File: config.mk
export PLATFORM = asap7
export DESIGN_NAME = alien_hit_tracker
export DESIGN_NICKNAME = d
export VERILOG_FILES = /design/src/rtl/alien_pkg.sv /design/src/rtl/alien_hit_cmp.sv /design/src/rtl/alien_hit_tracker.sv
export SDC_FILE = /design/constraint.sdc
export NUM_CORES = 1
export LEC_CHECK = 0
export BUFFER_PORTS_ARGS = -buffer_cell BUFx2_ASAP7_75t_R
export CAP_MARGIN = 20
export CELL_PAD_IN_SITES_DETAIL_PLACEMENT = 0
export CELL_PAD_IN_SITES_GLOBAL_PLACEMENT = 1
export CORE_ASPECT_RATIO = 0.5
export CORE_UTILIZATION = 40
export CORNER = BC
export CTS_CLUSTER_SIZE = 24
export DETAILED_ROUTE_END_ITERATION = 7
export PLACE_DENSITY_LB_ADDON = 0.05
export SKIP_LAST_GASP = 1
export SLEW_MARGIN = 5
export SYNTH_ARGS = -nofsm -noshare
export SYNTH_HDL_FRONTEND = slang
export SYNTH_HIERARCHICAL = 1
export SYNTH_MINIMUM_KEEP_SIZE = 0
export SYNTH_SLANG_ARGS = --single-unit
File: constraint.sdc
# times in ps, capacitances in fF
create_clock -name Clk -period 780 [get_ports Clk]
set_input_delay 78 -clock Clk [delete_from_list [all_inputs] [get_ports Clk]]
set_output_delay 78 -clock Clk [all_outputs]
set_load 3 [all_outputs]
File: src/rtl/alien_pkg.sv
// Shared types and constants for the alien formation hit tracker.
package alien_pkg;

    typedef enum logic [1:0] {IDLE, SCAN, DONE} state_t;

    localparam int unsigned ROWS_DEF    = 4;
    localparam int unsigned COLS_DEF    = 8;
    localparam int unsigned NUM_ALIENS  = ROWS_DEF * COLS_DEF;
    localparam int unsigned IDX_W       = $clog2(NUM_ALIENS);

    localparam int unsigned PTS_ROW0    = 30;
    localparam int unsigned PTS_ROW12   = 20;
    localparam int unsigned PTS_DEFAULT = 10;

    function automatic logic [15:0] row_points(input int unsigned row);
        if (row == 0)      return 16'(PTS_ROW0);
        else if (row <= 2) return 16'(PTS_ROW12);
        else               return 16'(PTS_DEFAULT);
    endfunction

endpackage

File: src/rtl/alien_hit_cmp.sv
// Point-in-box test: missile point against a centre with inclusive half-extents.
module alien_hit_cmp (
    input  logic signed [11:0] cx_i,
    input  logic signed [11:0] cy_i,
    input  logic        [9:0]  sx_i,
    input  logic        [9:0]  sy_i,
    input  logic        [9:0]  mx_i,
    input  logic        [9:0]  my_i,
    output logic               overlap_o
);

    logic signed [11:0] dx, dy, adx, ady;

    always_comb begin
        dx  = $signed({2'b00, mx_i}) - cx_i;
        dy  = $signed({2'b00, my_i}) - cy_i;
        adx = (dx < 0) ? -dx : dx;
        ady = (dy < 0) ? -dy : dy;
        overlap_o = (adx <= $signed({2'b00, sx_i})) && (ady <= $signed({2'b00, sy_i}));
    end

endmodule

File: src/rtl/alien_hit_tracker.sv
// Per-frame missile-vs-formation scan; one alien per cycle, at most one kill per frame.
// Optional ROW_POINTS_EN: kill score depends on the row of the alien.
module alien_hit_tracker
    import alien_pkg::*;
#(
    parameter int unsigned ROWS      = ROWS_DEF,
    parameter int unsigned COLS      = COLS_DEF,
    parameter int unsigned SPACING_X = 60,
    parameter int unsigned SPACING_Y = 45,
    parameter int unsigned POINTS    = PTS_DEFAULT
) (
    input  logic                            Clk,
    input  logic                            Reset,
    input  logic                            frame_start,
    input  logic                            new_wave,
    input  logic [9:0]                      AlienX,
    input  logic [9:0]                      AlienY,
    input  logic [9:0]                      AlienSX,
    input  logic [9:0]                      AlienSY,
    input  logic [9:0]                      MissileX,
    input  logic [9:0]                      MissileY,
    input  logic                            missile_active,
    output logic [ROWS*COLS-1:0]            alive_mask,
    output logic                            hit,
    output logic [$clog2(ROWS*COLS)-1:0]    hit_index,
    output logic [15:0]                     score,
    output logic                            wave_clear,
    output logic                            busy,
    output logic                            scan_done
);

    localparam int unsigned N  = ROWS * COLS;
    localparam int unsigned IW = $clog2(N);
    localparam int unsigned RW = (ROWS > 1) ? $clog2(ROWS) : 1;
    localparam int unsigned CW = (COLS > 1) ? $clog2(COLS) : 1;

    state_t          state_q, state_d;
    logic [IW-1:0]   idx_q, idx_d;
    logic [RW-1:0]   row_q, row_d;
    logic [CW-1:0]   col_q, col_d;
    logic [9:0]      ax_q, ay_q, sx_q, sy_q, mx_q, my_q;
    logic            ma_q;
    logic            snap_en;
    logic [N-1:0]    alive_q, alive_d;
    logic            hit_q, hit_d;
    logic [IW-1:0]   hit_index_q, hit_index_d;
    logic [15:0]     score_q, score_d;
    logic            wave_clear_q, wave_clear_d;

    logic signed [11:0] cx, cy;
    logic               overlap;
    logic [15:0]        pts;
    logic [16:0]        score_sum;

    always_comb begin
        cx = $signed({2'b00, ax_q}) + $signed(12'(32'(col_q) * SPACING_X));
        cy = $signed({2'b00, ay_q}) + $signed(12'(32'(row_q) * SPACING_Y));
`ifdef ROW_POINTS_EN
        pts = row_points(32'(row_q));
`else
        pts = 16'(POINTS);
`endif
        score_sum = {1'b0, score_q} + {1'b0, pts};
    end

    alien_hit_cmp u_cmp (
        .cx_i      (cx),
        .cy_i      (cy),
        .sx_i      (sx_q),
        .sy_i      (sy_q),
        .mx_i      (mx_q),
        .my_i      (my_q),
        .overlap_o (overlap)
    );

    always_comb begin
        state_d      = state_q;
        idx_d        = idx_q;
        row_d        = row_q;
        col_d        = col_q;
        snap_en      = 1'b0;
        alive_d      = alive_q;
        hit_d        = 1'b0;
        hit_index_d  = hit_index_q;
        score_d      = score_q;
        wave_clear_d = wave_clear_q;

        if (new_wave) begin
            alive_d      = '1;
            wave_clear_d = 1'b0;
            state_d      = IDLE;
        end else begin
            unique case (state_q)
                IDLE: begin
                    if (frame_start) begin
                        snap_en = 1'b1;
                        idx_d   = '0;
                        row_d   = '0;
                        col_d   = '0;
                        state_d = SCAN;
                    end
                end
                SCAN: begin
                    if (alive_q[idx_q] && ma_q && overlap) begin
                        alive_d[idx_q] = 1'b0;
                        hit_d          = 1'b1;
                        hit_index_d    = idx_q;
                        score_d        = score_sum[16] ? 16'hFFFF : score_sum[15:0];
                        state_d        = DONE;
                    end else if (idx_q == IW'(N - 1)) begin
                        state_d = DONE;
                    end else begin
                        idx_d = idx_q + 1'b1;
                        if (col_q == CW'(COLS - 1)) begin
                            col_d = '0;
                            row_d = row_q + 1'b1;
                        end else begin
                            col_d = col_q + 1'b1;
                        end
                    end
                    // Flag is visible in the same cycle as scan_done.
                    if (state_d == DONE) wave_clear_d = ~|alive_d;
                end
                DONE:    state_d = IDLE;
                default: state_d = IDLE;
            endcase
        end
    end

    always_ff @(posedge Clk) begin
        if (Reset) begin
            state_q      <= IDLE;
            idx_q        <= '0;
            row_q        <= '0;
            col_q        <= '0;
            ax_q         <= '0;
            ay_q         <= '0;
            sx_q         <= '0;
            sy_q         <= '0;
            mx_q         <= '0;
            my_q         <= '0;
            ma_q         <= 1'b0;
            alive_q      <= '1;
            hit_q        <= 1'b0;
            hit_index_q  <= '0;
            score_q      <= '0;
            wave_clear_q <= 1'b0;
        end else begin
            state_q      <= state_d;
            idx_q        <= idx_d;
            row_q        <= row_d;
            col_q        <= col_d;
            alive_q      <= alive_d;
            hit_q        <= hit_d;
            hit_index_q  <= hit_index_d;
            score_q      <= score_d;
            wave_clear_q <= wave_clear_d;
            if (snap_en) begin
                ax_q <= AlienX;
                ay_q <= AlienY;
                sx_q <= AlienSX;
                sy_q <= AlienSY;
                mx_q <= MissileX;
                my_q <= MissileY;
                ma_q <= missile_active;
            end
        end
    end

    assign alive_mask = alive_q;
    assign hit        = hit_q;
    assign hit_index  = hit_index_q;
    assign score      = score_q;
    assign wave_clear = wave_clear_q;
    assign busy       = (state_q != IDLE);
    assign scan_done  = (state_q == DONE);

endmodule

-- Word-level counts from Yosys, hierarchy flattened
Cells that the tools add are included.
- $add $sub $neg: 10
- multipliers: 2
- div/mod/pow operators: 0
- $lt $le $gt $ge: 6
- eq/ne operators: 9
- shift-type cells: 0
- multiplexer cells: 34
- bitwise operators: 4
- reduce and logical (&&, ||, !) cells: 15
- operators with widths (kind ; number):
    $mux W32 ; 3
    $and A32 B32 Y32 ; 1
    $not A32 Y32 ; 1
    $reduce_or A32 Y1 ; 1
    $le A12 B11 Y1 ; 2
    $lt A12 B1 Y1 const B ; 2
    $mux W12 ; 2
    $neg A12 Y12 ; 2
    $sub A10 B11 Y12 ; 2
    $mux W2 ; 9
    $add A16 B4 Y17 const B ; 1
    $mux W16 ; 1
    $mux W5 ; 3
    $mux W3 ; 4
    $add A10 B8 Y11 ; 1
    $add A10 B9 Y11 ; 1
    $pmux W5 S2 ; 1
    $mul A2 B6 Y8 const B ; 1
    $ne A2 B2 Y1 const B ; 4
    $pmux W2 S2 ; 2
    $mul A3 B4 Y7 const B ; 1
    $lt A5 B6 Y1 const B ; 1
    $mux W1 ; 6
    $pmux W3 S2 ; 1
    21 further kinds ; 27
- register bits: 128
- latch bits: 0
- memory bits (writable): 0
- ROM bits: 0
- bits of input ports: 65
- output and inout bits: 57
- logic and storage cells: 96
- memories kept: 0

-- Depth between registers and ports, before layout
Gate-level depths: netlist of the first run.
- depth in word-level cells: 13
- mapped depth: 34
- gate-level depth less buffers: 30

-- Cells and area by module
The synthesis of the first run kept the hierarchy.
- modules (own cells, without submodules) (module ; times used ; cells each ; area an instance (um^2) ; sequential area each (um^2)):
    alien_hit_tracker ; 1 ; 791 ; 97.263 ; 37.325
    alien_hit_cmp ; 1 ; 417 ; 46.656 ; 0.000

-- Worst setup path before layout of the first run
Ideal clock, no wire load.
- kind: register to register
- start point: reg row_q[0]
- end point: reg wave_clear_q, in the netlist wave_clear
- library setup time: 15.4 ps
- data arrival time: 764.5 ps
- data required time: 764.6 ps
- setup slack: 0.2 ps
- stages on the path, launching flop included: 30
- buffers on the path: 4
- clock period less this slack: 779.8 ps
- path through: DFFHQNx1 -> BUFx3 -> INVx1 -> FAx1 -> AO221x1 -> BUFx6f -> MAJx2 -> OA222x2 -> BUFx6f -> FAx1 -> XOR2x2 -> OR4x1 -> OA33x2 -> OA21x2 -> NOR3x1 -> NOR3x1 -> NAND2x1 -> XNOR2x2 -> XNOR2x2 -> AND5x1 -> AO32x1 -> OA211x2 -> AND2x2 -> OA211x2 -> BUFx3 -> AO21x1 -> AND4x1 -> AND4x1 -> AND5x1 -> AO32x1
- longest elaborated chain between the ends: 13
- elaborated cells between the ends (all ways): 19
- classes of those cells: add/sub: 3; mul: 1; order compare: 2; eq/ne: 1; mux: 7; reduce/logical: 5
- ends and longest elaborated chain (item ; line ; RTL):
    from (decl) ; alien_hit_tracker.sv:39 ; logic [RW-1:0] row_q, row_d;
    from (signal assigned) ; alien_hit_tracker.sv:151 ; row_q <= row_d;
    $mul A2 B6 Y8 (*) ; alien_hit_tracker.sv:57 ; cy = $signed({2'b00, ay_q}) + $signed(12'(32'(row_q) * SPACING_Y));
    $add A10 B8 Y11 (*) ; alien_hit_tracker.sv:57 ;
    net cy[6] ; alien_hit_tracker.sv:50 ; logic signed [11:0] cx, cy;
    $sub A10 B11 Y12 (*) ; alien_hit_cmp.sv:16 ; dy = $signed({2'b00, my_i}) - cy_i;
    $neg A12 Y12 / $lt A12 B1 Y1 (equally long branches) ; alien_hit_cmp.sv:18 ; ady = (dy < 0) ? -dy : dy;
    $mux W12 (*) ; alien_hit_cmp.sv:18 ;
    $le A12 B11 Y1 (*) ; alien_hit_cmp.sv:19 ; overlap_o = (adx <= $signed({2'b00, sx_i})) && (ady <= $signed({2'b00, sy_i}));
    $logic_and A1 B1 Y1 (*) ; alien_hit_cmp.sv:19 ;
    net overlap ; alien_hit_tracker.sv:51 ; logic overlap;
    $logic_and A1 B1 Y1 (*) ; alien_hit_tracker.sv:104 ; if (alive_q[idx_q] && ma_q && overlap) begin
    $mux W32 / $mux W2 (equally long branches) ; alien_hit_tracker.sv:104 ;
    $mux W32 / $mux W2 (equally long branches) ; alien_hit_tracker.sv:93 ; unique case (state_q)
    $mux W32 / $mux W2 (equally long branches) ; alien_hit_tracker.sv:88 ; if (new_wave) begin
    $reduce_or A32 Y1 / $eq A2 B2 Y1 (equally long branches) ; alien_hit_tracker.sv:122 ; if (state_d == DONE) wave_clear_d = ~|alive_d;
    $logic_not A1 Y1 / $reduce_and A2 Y1 (equally long branches) ; n/a ;
    to (signal assigned) ; alien_hit_tracker.sv:157 ; wave_clear_q <= wave_clear_d;
    to (decl) ; alien_hit_tracker.sv:48 ; logic wave_clear_q, wave_clear_d;
The timed path passes the listed nets; every way through them passes the cells marked *. The select of a mux whose other input is x is not followed.
A chain may end at the register's enable or synchronous reset.

-- Final worst setup path of the first run
- start point: reg row_q[1]
- end point: reg wave_clear_q, in the netlist wave_clear
Same word-level chain as after synthesis.

==> impl_metrics.csv, run 1 <==
group,metric,value,unit
worst_setup_path,cp.required,831,ps
worst_setup_path,arrival,815,ps
finish,drive_gt1_share,42.0,%
clocking,postCtsHoldBufs,0,
worst_hold_path,hp-start,"score[0]",
logic_synthesis,synth.distinct_cells,51,
worst_hold_path,holdPathStages,1,
routing,vias,10800,
logic_synthesis,synthFlopType,"DFFHQNx1",
sta,fin_crit,765,ps
worst_setup_path,rr_worst_depth,32,
pwr,power_leakage,120,nW
routing,vias_per_cell,7.41,
worst_setup_path,crit_slowest_cell,"DFFHQNx1",
clocking,clk_pin_slew,11,ps
worst_setup_path,worstPathMaxFanout,9,
sta,drv_slew,0,
floorplanning,die_h,15.4,microns
worst_setup_path,worstSetupStartpointType,"flop",
pwr,ir_drop,2.59,mV
sta,rsz0062_at_grt,"no",
logic_synthesis,synthCells,1208,
finish,nets,1399,
sta,finalSetupTns,0,ps
logic_synthesis,syn_area_per_cell,0.119,sq um
sta,finalHoldViolations,0,
routing,wl,3250,microns
routing,initialDrtViolationCount,305,
sta,fin_crit_sh,98.0,%
worst_hold_path,min_path_type,"flop to flop",
clocking,htree_levels,4,
clocking,cts_sinks,128,
flow_run,cap_violations,0,
sta,maxSlewHeadroom,22.2,%
global_routing,grt_max_degree,81,
logic_synthesis,yosysWarnings,33,
sta,tightest_slew,249,ps
sta,fin_skew,7.11,ps
worst_setup_path,cpPeakStageDelay,40,ps
clocking,numCtsBuffers,17,
outcome,outcome,"finished clean",
clocking,clock-root-buffer,"BUFx8",
floorplanning,fp.dieW,28.8,microns
logic_synthesis,yosys.area.top_type_share,25.9,%
logic_synthesis,ys_seq_area_share,25.9,%
routing,drtPass1Iterations,3,
sta,holdWs,37.1,ps
logic_synthesis,synth-seq-cells,128,
floorplanning,ios,122,
finish,n_antenna_cell,0,
global_routing,grt_pass1_vias,9947,
routing,ant_nets,0,
worst_setup_path,crit_top_cell,"OA21x2",
worst_setup_path,cp-end-kind,"flop",
placement,dp_hpwl,2430,microns
logic_synthesis,netlist_area,144,sq um
floorplanning,die_area,444,sq um
logic_synthesis,yosysTopAreaCell,"DFFHQNx1",
sta,max_freq,1310,MHz
routing,drc,0,
placement,globalplace.congestion,0.562,
worst_hold_path,hold_end,"score[0]",
sta,setup_viol,0,
routing,routedWlPerCell,2.22,microns
global_routing,grt_pass1_wl,5060,microns
finish,fillers,1922,
floorplanning,rows,49,
logic_synthesis,synthArstFlopShare,0,%
global_routing,grt_use_total,8.75,%
floorplanning,coreArea,354,sq um
clocking,cts_tree,"built",
finish,area_delta_synth_final,13.2,%
pwr,pwr_density_cell,6380,nW/um^2
logic_synthesis,ys_top_cells_by_area,"DFFHQNx1 26%, XNOR2x2 8.0%, OA211x2 7.0%",
clocking,clockBufferDepth,2,
worst_setup_path,rr_endpoint,"wave_clear",
worst_setup_path,worstSetupPathType,"flop to flop",
placement,portBuffers,121,
clocking,clkLatencyLatePin,62,ps
worst_setup_path,r2r_start,"row_q[1]",
worst_setup_path,reg2reg_setup_slack,15,ps
floorplanning,initial_core_util,40.6,%
global_routing,overflow,0,
## critical path: cells and delay by family, from the launching register on
family / cells / cell delay, ps
xor+xnor: 4 / 107
simple gates: 11 / 255
buf+inv: 2 / 37
fa+ha+maj: 1 / 22
flops: 1 / 40
compound gates: 14 / 288
## Yosys cell counts (all sizes together) (25+ instances only)
master  instances
INV           172
DFFHQN        128
AO21          109
NAND2          86
OA211          86
XNOR2          77
OR2            69
BUF            64
AND3           53
AND2           43
OR3            41
OA21           37
NOR2           36
AOI21          25
## metrics by stage
step | util [%] | setup slack, ps | power (mW) | cell area (sq um) | std cells
3_5_place_dp | 43.3 | -3.27 | 0.634 | 153 | 1413
4_1_cts | 45.6 | 1.13 | 1.04 | 162 | 1445
6_report | 46.0 | 15.4 | 1.04 | 163 | 1460
5_1_grt | 46.0 | 2.48 | 1.07 | 163 | 1460
3_3_place_gp | 43.1 | 5.80 | 0.631 | 153 | 1411
2_1_floorplan | - | 0.169 | 0.598 | 144 | 1218
## where the power goes
part / internal (mW) / switching (mW)
Combinational: 0.195 / 0.168
Sequential: 0.259 / 0.00568
Clock: 0.272 / 0.140
## cell type report
class | count | area (sq um) | share of cell area, %
Clock inverter | 8 | 1.12 | 0.689
Sequential cell | 128 | 37.3 | 22.9
Tap cell | 123 | 3.59 | 2.20
Multi-Input combinational cell | 844 | 94.0 | 57.7
Inverter | 172 | 7.57 | 4.64
Clock buffer | 24 | 7.16 | 4.39
Timing Repair Buffer | 150 | 11.8 | 7.22
Tie cell | 11 | 0.481 | 0.295
## kinds of logic (layout without fill, tap and decap cells)
group	count (synthesis)	in the layout	share of synthesized area, %
and+or+nand+nor	381	381	24.3
other	1	11	0.0304
adders and majority gates	20	20	2.33
DFF	128	128	25.9
xor gates and xnor gates	94	94	10.5
AOI/OAI and AO/OA	348	349	28.0
buffers and inverters	236	354	8.85
## worst max-delay path by stage
| stage | start | end | slack [ps] | cells after the start |
|---|---|---|---|---|
| 2_1_floorplan | row_q[0] | wave_clear | 0.2 | 29 |
| 3_3_place_gp | row_q[1] | wave_clear | 6 | 30 |
| 3_5_place_dp | row_q[1] | wave_clear | -3 | 30 |
| 4_1_cts | row_q[1] | wave_clear | 1 | 32 |
| 5_1_grt | row_q[1] | wave_clear | 2 | 32 |
| 6_report | row_q[1] | wave_clear | 15 | 32 |
## repair_timing
item                       in CTS  in global routing
setup buffers                   0                 14
pin swaps                       1                  6
hold endpoints to repair        0                  0
setup endpoints to repair       2                  7
cloned                          0                  1
resized for setup               0                  3
## state kept, by name (all words and copies together), names as in the netlist, 3 cells and up
signal,count
alive_mask,32
score,16
ax_q,10
ay_q,10
mx_q,10
my_q,10
sx_q,10
sy_q,10
hit_index,5
idx_q,5
col_q,3
## cell usage in the layout, fill, tap and decap left out, types with 6 or more instances in the layout
master	Yosys	layout
INVx1	169	169
OA21x2	37	38
OR3x1	40	37
TIELOx1	1	11
AND3x1	52	52
AND2x2	42	42
OA31x2	7	7
XOR2x2	17	17
OA211x2	86	86
AND4x1	14	14
AO31x2	9	9
AOI21x1	25	25
OR4x1	21	21
OR2x2	64	64
NAND2x1	86	86
AO32x1	11	11
NOR2x1	36	36
BUFx3	9	26
OAI22x1	6	6
AO221x1	9	8
BUFx2	49	122
DFFHQNx1	128	128
XNOR2x2	72	72
BUFx16f	0	16
AO22x1	9	9
MAJx2	10	10
FAx1	10	10
AO21x1	105	105
AND5x1	6	6
OAI21x1	19	19
## layer usage
| metal | global-route usage [%] | routed length [microns] | up-vias |
|---|---|---|---|
| M1 | - | - | 4348 |
| M2 | 21.4 | 1460 | 5933 |
| M3 | 16.6 | 1510 | 436 |
| M4 | 2.77 | 191 | 104 |
| M5 | 1.78 | 82 | 0 |
| M6 | 0 | 0 | 0 |
| M7 | 0 | 0 | - |
Power figures use the tool's default switching activity.
==> inputs of run 2 (changes only) <==
--- a/config.mk
+++ b/config.mk
@@ -10,7 +10,7 @@
 export CELL_PAD_IN_SITES_DETAIL_PLACEMENT = 0
 export CELL_PAD_IN_SITES_GLOBAL_PLACEMENT = 1
 export CORE_ASPECT_RATIO = 0.5
-export CORE_UTILIZATION = 40
+export CORE_UTILIZATION = 30
 export CORNER = BC
 export CTS_CLUSTER_SIZE = 24
 export DETAILED_ROUTE_END_ITERATION = 7
==> constraint.sdc (replaced) <==
# times in ps, capacitances in fF
create_clock -name Clk -period 780 [get_ports Clk]
set_input_delay 39 -clock Clk [delete_from_list [all_inputs] [get_ports Clk]]
set_output_delay 39 -clock Clk [all_outputs]
set_load 3 [all_outputs]
==> run 2 against run 1 <==
Net effect: maximum frequency rose by 0.23%; global-route usage fell by 1.3 points; largest power group unchanged; non-clock buffer count grew 21.
==> impl_metrics.csv, run 2 (synthesis gave the netlist of run 1 again) <==
group,metric,value,unit
sta,finalHoldViolations,0,
pwr,p_comb_share,35.5,%
finish,final_cell_mix,"169 x INVx1, 136 x BUFx2, 128 x DFFHQNx1",
pwr,p_switching,0.319,mW
global_routing,grt_pass1_vias,10100,
pwr,pwr_density_cell,6280,nW/um^2
clocking,clockBufferDepth,2,
pwr,ir_drop,2.43,mV
placement,globalplace.congestion,0.542,
global_routing,grt_use_total,7.48,%
worst_setup_path,cp.required,830,ps
sta,finalSetupTns,0,ps
finish,utilization,34.8,%
finish,largest_reg_flops,32,
clocking,cts_sinks,128,
routing,vias_per_cell,7.34,
floorplanning,rows,57,
global_routing,grt_pass1_wl,5430,microns
routing,drtPass1Iterations,4,
worst_setup_path,crit_buf_inv,1,
clocking,clk_pin_slew,11,ps
pwr,pwr-share-seq,25.3,%
worst_setup_path,rr_worst_depth,31,
pwr,p_clk_share,39.2,%
routing,routedWlPerCell,2.38,microns
floorplanning,initial_core_util,30.2,%
finish,n_antenna_cell,0,
worst_setup_path,worstSetupStartpointType,"flop",
worst_hold_path,min_path_type,"input port to flop",
routing,vias,11000,
clocking,numCtsBuffers,17,
finish,area_delta_synth_final,15.3,%
placement,placed_area,154,sq um
pwr,p_sw_share,30.6,%
worst_setup_path,cp-end-kind,"flop",
worst_setup_path,r2r_start,"row_q[1]",
worst_setup_path,cpPeakStageDelay,40,ps
placement,portBuffers,121,
finish,nets,1420,
finish,fillers,2431,
worst_setup_path,rr_endpoint,"wave_clear",
flow_run,cap_violations,0,
floorplanning,die_area,577,sq um
sta,setup_viol,0,
sta,tightest_slew,188,ps
sta,fin_crit_sh,97.8,%
pwr,p_int,0.723,mW
pwr,power_leakage,121,nW
finish,final_common_cell,"INVx1",
worst_setup_path,reg2reg_setup_slack,17,ps
worst_setup_path,worstSetupPathType,"flop to flop",
routing,wl,3580,microns
clocking,clock-root-buffer,"BUFx8",
routing,ant_nets,0,
sta,drv_slew,0,
worst_hold_path,hold_end,"score[9]",
floorplanning,fp.dieW,33.0,microns
global_routing,grt_max_degree,81,
finish,drive_gt1_share,42.9,%
floorplanning,ios,122,
sta,max_freq,1310,MHz
clocking,htree_levels,4,
clocking,clkLatencyLatePin,63,ps
sta,fin_crit,763,ps
placement,dp_hpwl,2690,microns
sta,maxSlewHeadroom,41.3,%
routing,drc,0,
worst_hold_path,holdPathStages,2,
floorplanning,die_h,17.5,microns
finish,design_area,166,sq um
worst_setup_path,path_delay_family,"simple AND/OR/NAND/NOR gates",
worst_setup_path,worstPathMaxFanout,9,
global_routing,overflow,0,
worst_setup_path,crit_slowest_cell,"DFFHQNx1",
routing,initialDrtViolationCount,226,
clocking,cts_tree,"built",
worst_setup_path,arrival,813,ps
outcome,outcome,"finished clean",
worst_hold_path,hp-start,"Reset",
floorplanning,coreArea,476,sq um
sta,fin_skew,7.43,ps
## run 2: final cells by class
class                      instances  area [sq um]  area share [%]
inverter                         172          7.57            4.56
clock buffer                      23          7.00            4.22
tie                               11         0.481           0.290
timing repair buffer             171          13.5            8.14
tap                              143          4.17            2.51
multi-input combinational        844          94.1            56.7
sequential                       128          37.3            22.5
clock inverter                     9          1.76            1.06
## run 2: timing repair
item | CTS | global route
resized for setup | 0 | 5
pin swaps | 1 | 5
setup buffers | 1 | 14
endpoints found under the setup margin | 2 | 7
cloned | 0 | 1
hold buffers | 15 | 0
endpoints found under the hold margin | 15 | 0
## run 2: layer usage
| metal | routed length [microns] | part of all wire [%] | vias to the layer above | GRT usage [%] |
|---|---|---|---|---|
| M7 | 0 | 0 | - | 0 |
| M6 | 0 | 0 | 0 | 0 |
| M5 | 92 | 2.6 | 0 | 1.65 |
| M4 | 172 | 4.8 | 111 | 2.07 |
| M3 | 1670 | 47 | 386 | 14.4 |
| M2 | 1640 | 46 | 6134 | 18.3 |
| M1 | - | - | 4390 | - |
## run 2: how the worst max path moves through the flow
stage	start	to	slack [ps]	cells past startpoint
2_1_floorplan	row_q[0]	wave_clear	0.2	29
3_3_place_gp	row_q[1]	wave_clear	3	30
3_5_place_dp	row_q[1]	wave_clear	-5	30
4_1_cts	row_q[1]	wave_clear	0.2	32
5_1_grt	row_q[1]	wave_clear	-0.1	32
6_report	row_q[1]	wave_clear	17	31
## run 2: power groups by stage
stage / sequential, mW / clock (mW) / combinational, mW
floorplan: 0.271 / 0 / 0.327
CTS: 0.264 / 0.415 / 0.368
global placement: 0.272 / 0 / 0.364
finish: 0.264 / 0.408 / 0.370
global route: 0.264 / 0.424 / 0.387
detailed placement: 0.271 / 0 / 0.366
## run 2: through the flow
step / instances / worst slack [ps] / power [mW] / hold WS, ps
final: 1501 / 17.2 / 1.04 / 8.16
after global routing: 1501 / -0.118 / 1.08 / 4.52
after floorplan: 1218 / 0.169 / 0.598 / 35.4
after detailed placement: 1436 / -4.90 / 0.637 / 37.5
after CTS: 1484 / 0.230 / 1.05 / 3.55
after global placement: 1436 / 2.87 / 0.636 / 36.4
==> inputs of run 3 (changes only) <==
--- a/config.mk
+++ b/config.mk
@@ -14,6 +14,7 @@
 export CORNER = BC
 export CTS_CLUSTER_SIZE = 24
 export DETAILED_ROUTE_END_ITERATION = 7
+export GPL_TIMING_DRIVEN = 0
 export PLACE_DENSITY_LB_ADDON = 0.05
 export SKIP_LAST_GASP = 1
 export SLEW_MARGIN = 5
==> run 3 against run 2 <==
Net effect: final cell count grew 3.3%; largest cell class unchanged; sequential cell count did not move; register-to-register slack better by 4 ps; global-route usage up 0.52 points.
==> impl_metrics.csv, run 3 (synthesis gave the netlist of run 1 again) <==
group,metric,value,unit
clocking,clockBufferDepth,2,
sta,holdWs,3.63,ps
sta,max_freq,1320,MHz
finish,final_common_cell,"BUFx2",
placement,portBuffers,120,
floorplanning,die_area,577,sq um
routing,wl,3840,microns
global_routing,grt_use_total,7.99,%
global_routing,grt_pass1_vias,10400,
placement,post-place-ws,-85.1,ps
routing,dr_wl_m4,163,microns
floorplanning,initial_core_util,30.2,%
pwr,power_leakage,126,nW
sta,finalSetupTns,0,ps
pwr,ir_drop,2.39,mV
worst_setup_path,reg2reg_setup_slack,21,ps
routing,vias,11300,
flow_run,cap_violations,0,
worst_setup_path,worstSetupPathType,"flop to flop",
finish,largest_reg_flops,32,
sta,setup_viol,0,
worst_setup_path,worstSetupStartpointType,"flop",
worst_hold_path,min_path_type,"input port to flop",
worst_setup_path,cp-end-kind,"flop",
sta,fin_crit,759,ps
routing,initialDrtViolationCount,245,
finish,nets,1469,
worst_setup_path,arrival,814,ps
finish,area_delta_synth_final,18.2,%
sta,setup_slack,21.4,ps
worst_setup_path,crit_slowest_cell,"DFFHQNx1",
finish,drive_gt1_share,45.0,%
routing,drt-m2-wl,1750,microns
pwr,finalPower,1.08,mW
clocking,clkLatencyLatePin,63,ps
worst_setup_path,rr_endpoint,"wave_clear",
worst_setup_path,worstPathMaxFanout,10,
clocking,cts_tree,"built",
routing,route.m3.wl,1830,microns
global_routing,grt_max_degree,17,
worst_setup_path,cp.required,836,ps
clocking,clock-root-buffer,"BUFx8",
sta,drv_slew,0,
routing,ant_nets,0,
floorplanning,fp.dieW,33.0,microns
outcome,outcome,"finished clean",
placement,dp_hpwl,3010,microns
placement,globalplace.congestion,0.564,
clocking,clk_pin_slew,10,ps
worst_setup_path,startpoint,"col_q[0]",
floorplanning,ios,122,
floorplanning,coreArea,476,sq um
pwr,pwr_density_cell,6350,nW/um^2
sta,rsz0062_at_grt,"no",
floorplanning,rows,57,
sta,finalHoldViolations,0,
routing,vias_per_cell,7.28,
worst_setup_path,endpoint,"wave_clear",
worst_setup_path,crit_top_cell,"OA21x2",
worst_setup_path,cpPeakStageDelay,44,ps
finish,utilization,35.7,%
global_routing,overflow,0,
sta,maxSlewHeadroom,64.8,%
routing,drtPass1Iterations,4,
clocking,numCtsBuffers,17,
worst_setup_path,rr_worst_depth,31,
clocking,htree_levels,4,
floorplanning,die_h,17.5,microns
global_routing,grt_pass1_wl,5680,microns
routing,routedWlPerCell,2.48,microns
worst_setup_path,r2r_start,"col_q[0]",
finish,final_cell_mix,"181 x BUFx2, 167 x INVx1, 128 x DFFHQNx1",
clocking,cts_sinks,128,
finish,n_antenna_cell,0,
sta,fin_skew,7.60,ps
sta,fin_crit_sh,97.3,%
sta,tightest_slew,113,ps
routing,drc,0,
## run 3: cell types whose count changed in the layout (fill, tap and decap cells not counted), moves of 2 or more
| cell | delta |
|---|---|
| BUFx2 | +45 |
| INVx6 | +2 |
| OR3x2 | -2 |
| BUFx16f | -2 |
| OR3x1 | +2 |
| INVx1 | -2 |
| BUFx6f | +9 |
| BUFx24 | +2 |
| BUFx3 | -5 |
| BUFx4f | +3 |
## run 3: power breakdown
part | leakage (nW) | internal (mW) | switching [mW]
combinational | 97.6 | 0.204 | 0.178
clock | 8.42 | 0.292 | 0.142
sequential | 19.6 | 0.259 | 0.00519
## run 3: worst min path at each step
stage                          from    endpoint  cells after the start
after global routing      AlienY[8]     ay_q[8]                      2
after global placement     score[0]    score[0]                      1
after floorplan            score[0]    score[0]                      1
after detailed placement   score[0]    score[0]                      1
final                     AlienY[7]     ay_q[7]                      2
after CTS                  new_wave  state_q[1]                      3
## run 3: area by class of cell
type	instances	area, sq um
Buffer	64	5.42
Clock buffer	24	7.64
Clock inverter	8	1.25
Fill cell	2386	306
Inverter	172	7.61
Multi-Input combinational cell	843	94.3
Sequential cell	128	37.3
Tap cell	143	4.17
Tie cell	11	0.481
Timing Repair Buffer	157	11.9
## run 3: through the flow
| step | cell area, sq um | cells |
|---|---|---|
| 2_1_floorplan | 144 | 1218 |
| 3_3_place_gp | 157 | 1481 |
| 3_5_place_dp | 157 | 1481 |
| 4_1_cts | 168 | 1533 |
| 5_1_grt | 170 | 1550 |
| 6_report | 170 | 1550 |
## run 3: per-layer routing
layer	track usage (%)	share of wire, %
M2	19.4	46
M3	15.9	48
M4	1.93	4.2
M5	1.51	2.4
M6	0	0
M7	0	0
## run 3: what timing repair did
item / CTS / global route
resized for setup: 13 / 5
gates cloned: 0 / 1
endpoints found under the hold margin: 15 / 2
setup endpoints to repair: 63 / 7
setup buffers: 8 / 14
pin swaps: 6 / 13
hold buffers: 12 / 2
## run 3: worst max-delay path, delay by kind of cell, from the launching register on
kind,cells,cell delay (ps)
buf+inv,5,93
xor+xnor,3,74
simple gates,7,143
compound gates,14,328
flops,1,44
fa+ha+maj,2,60
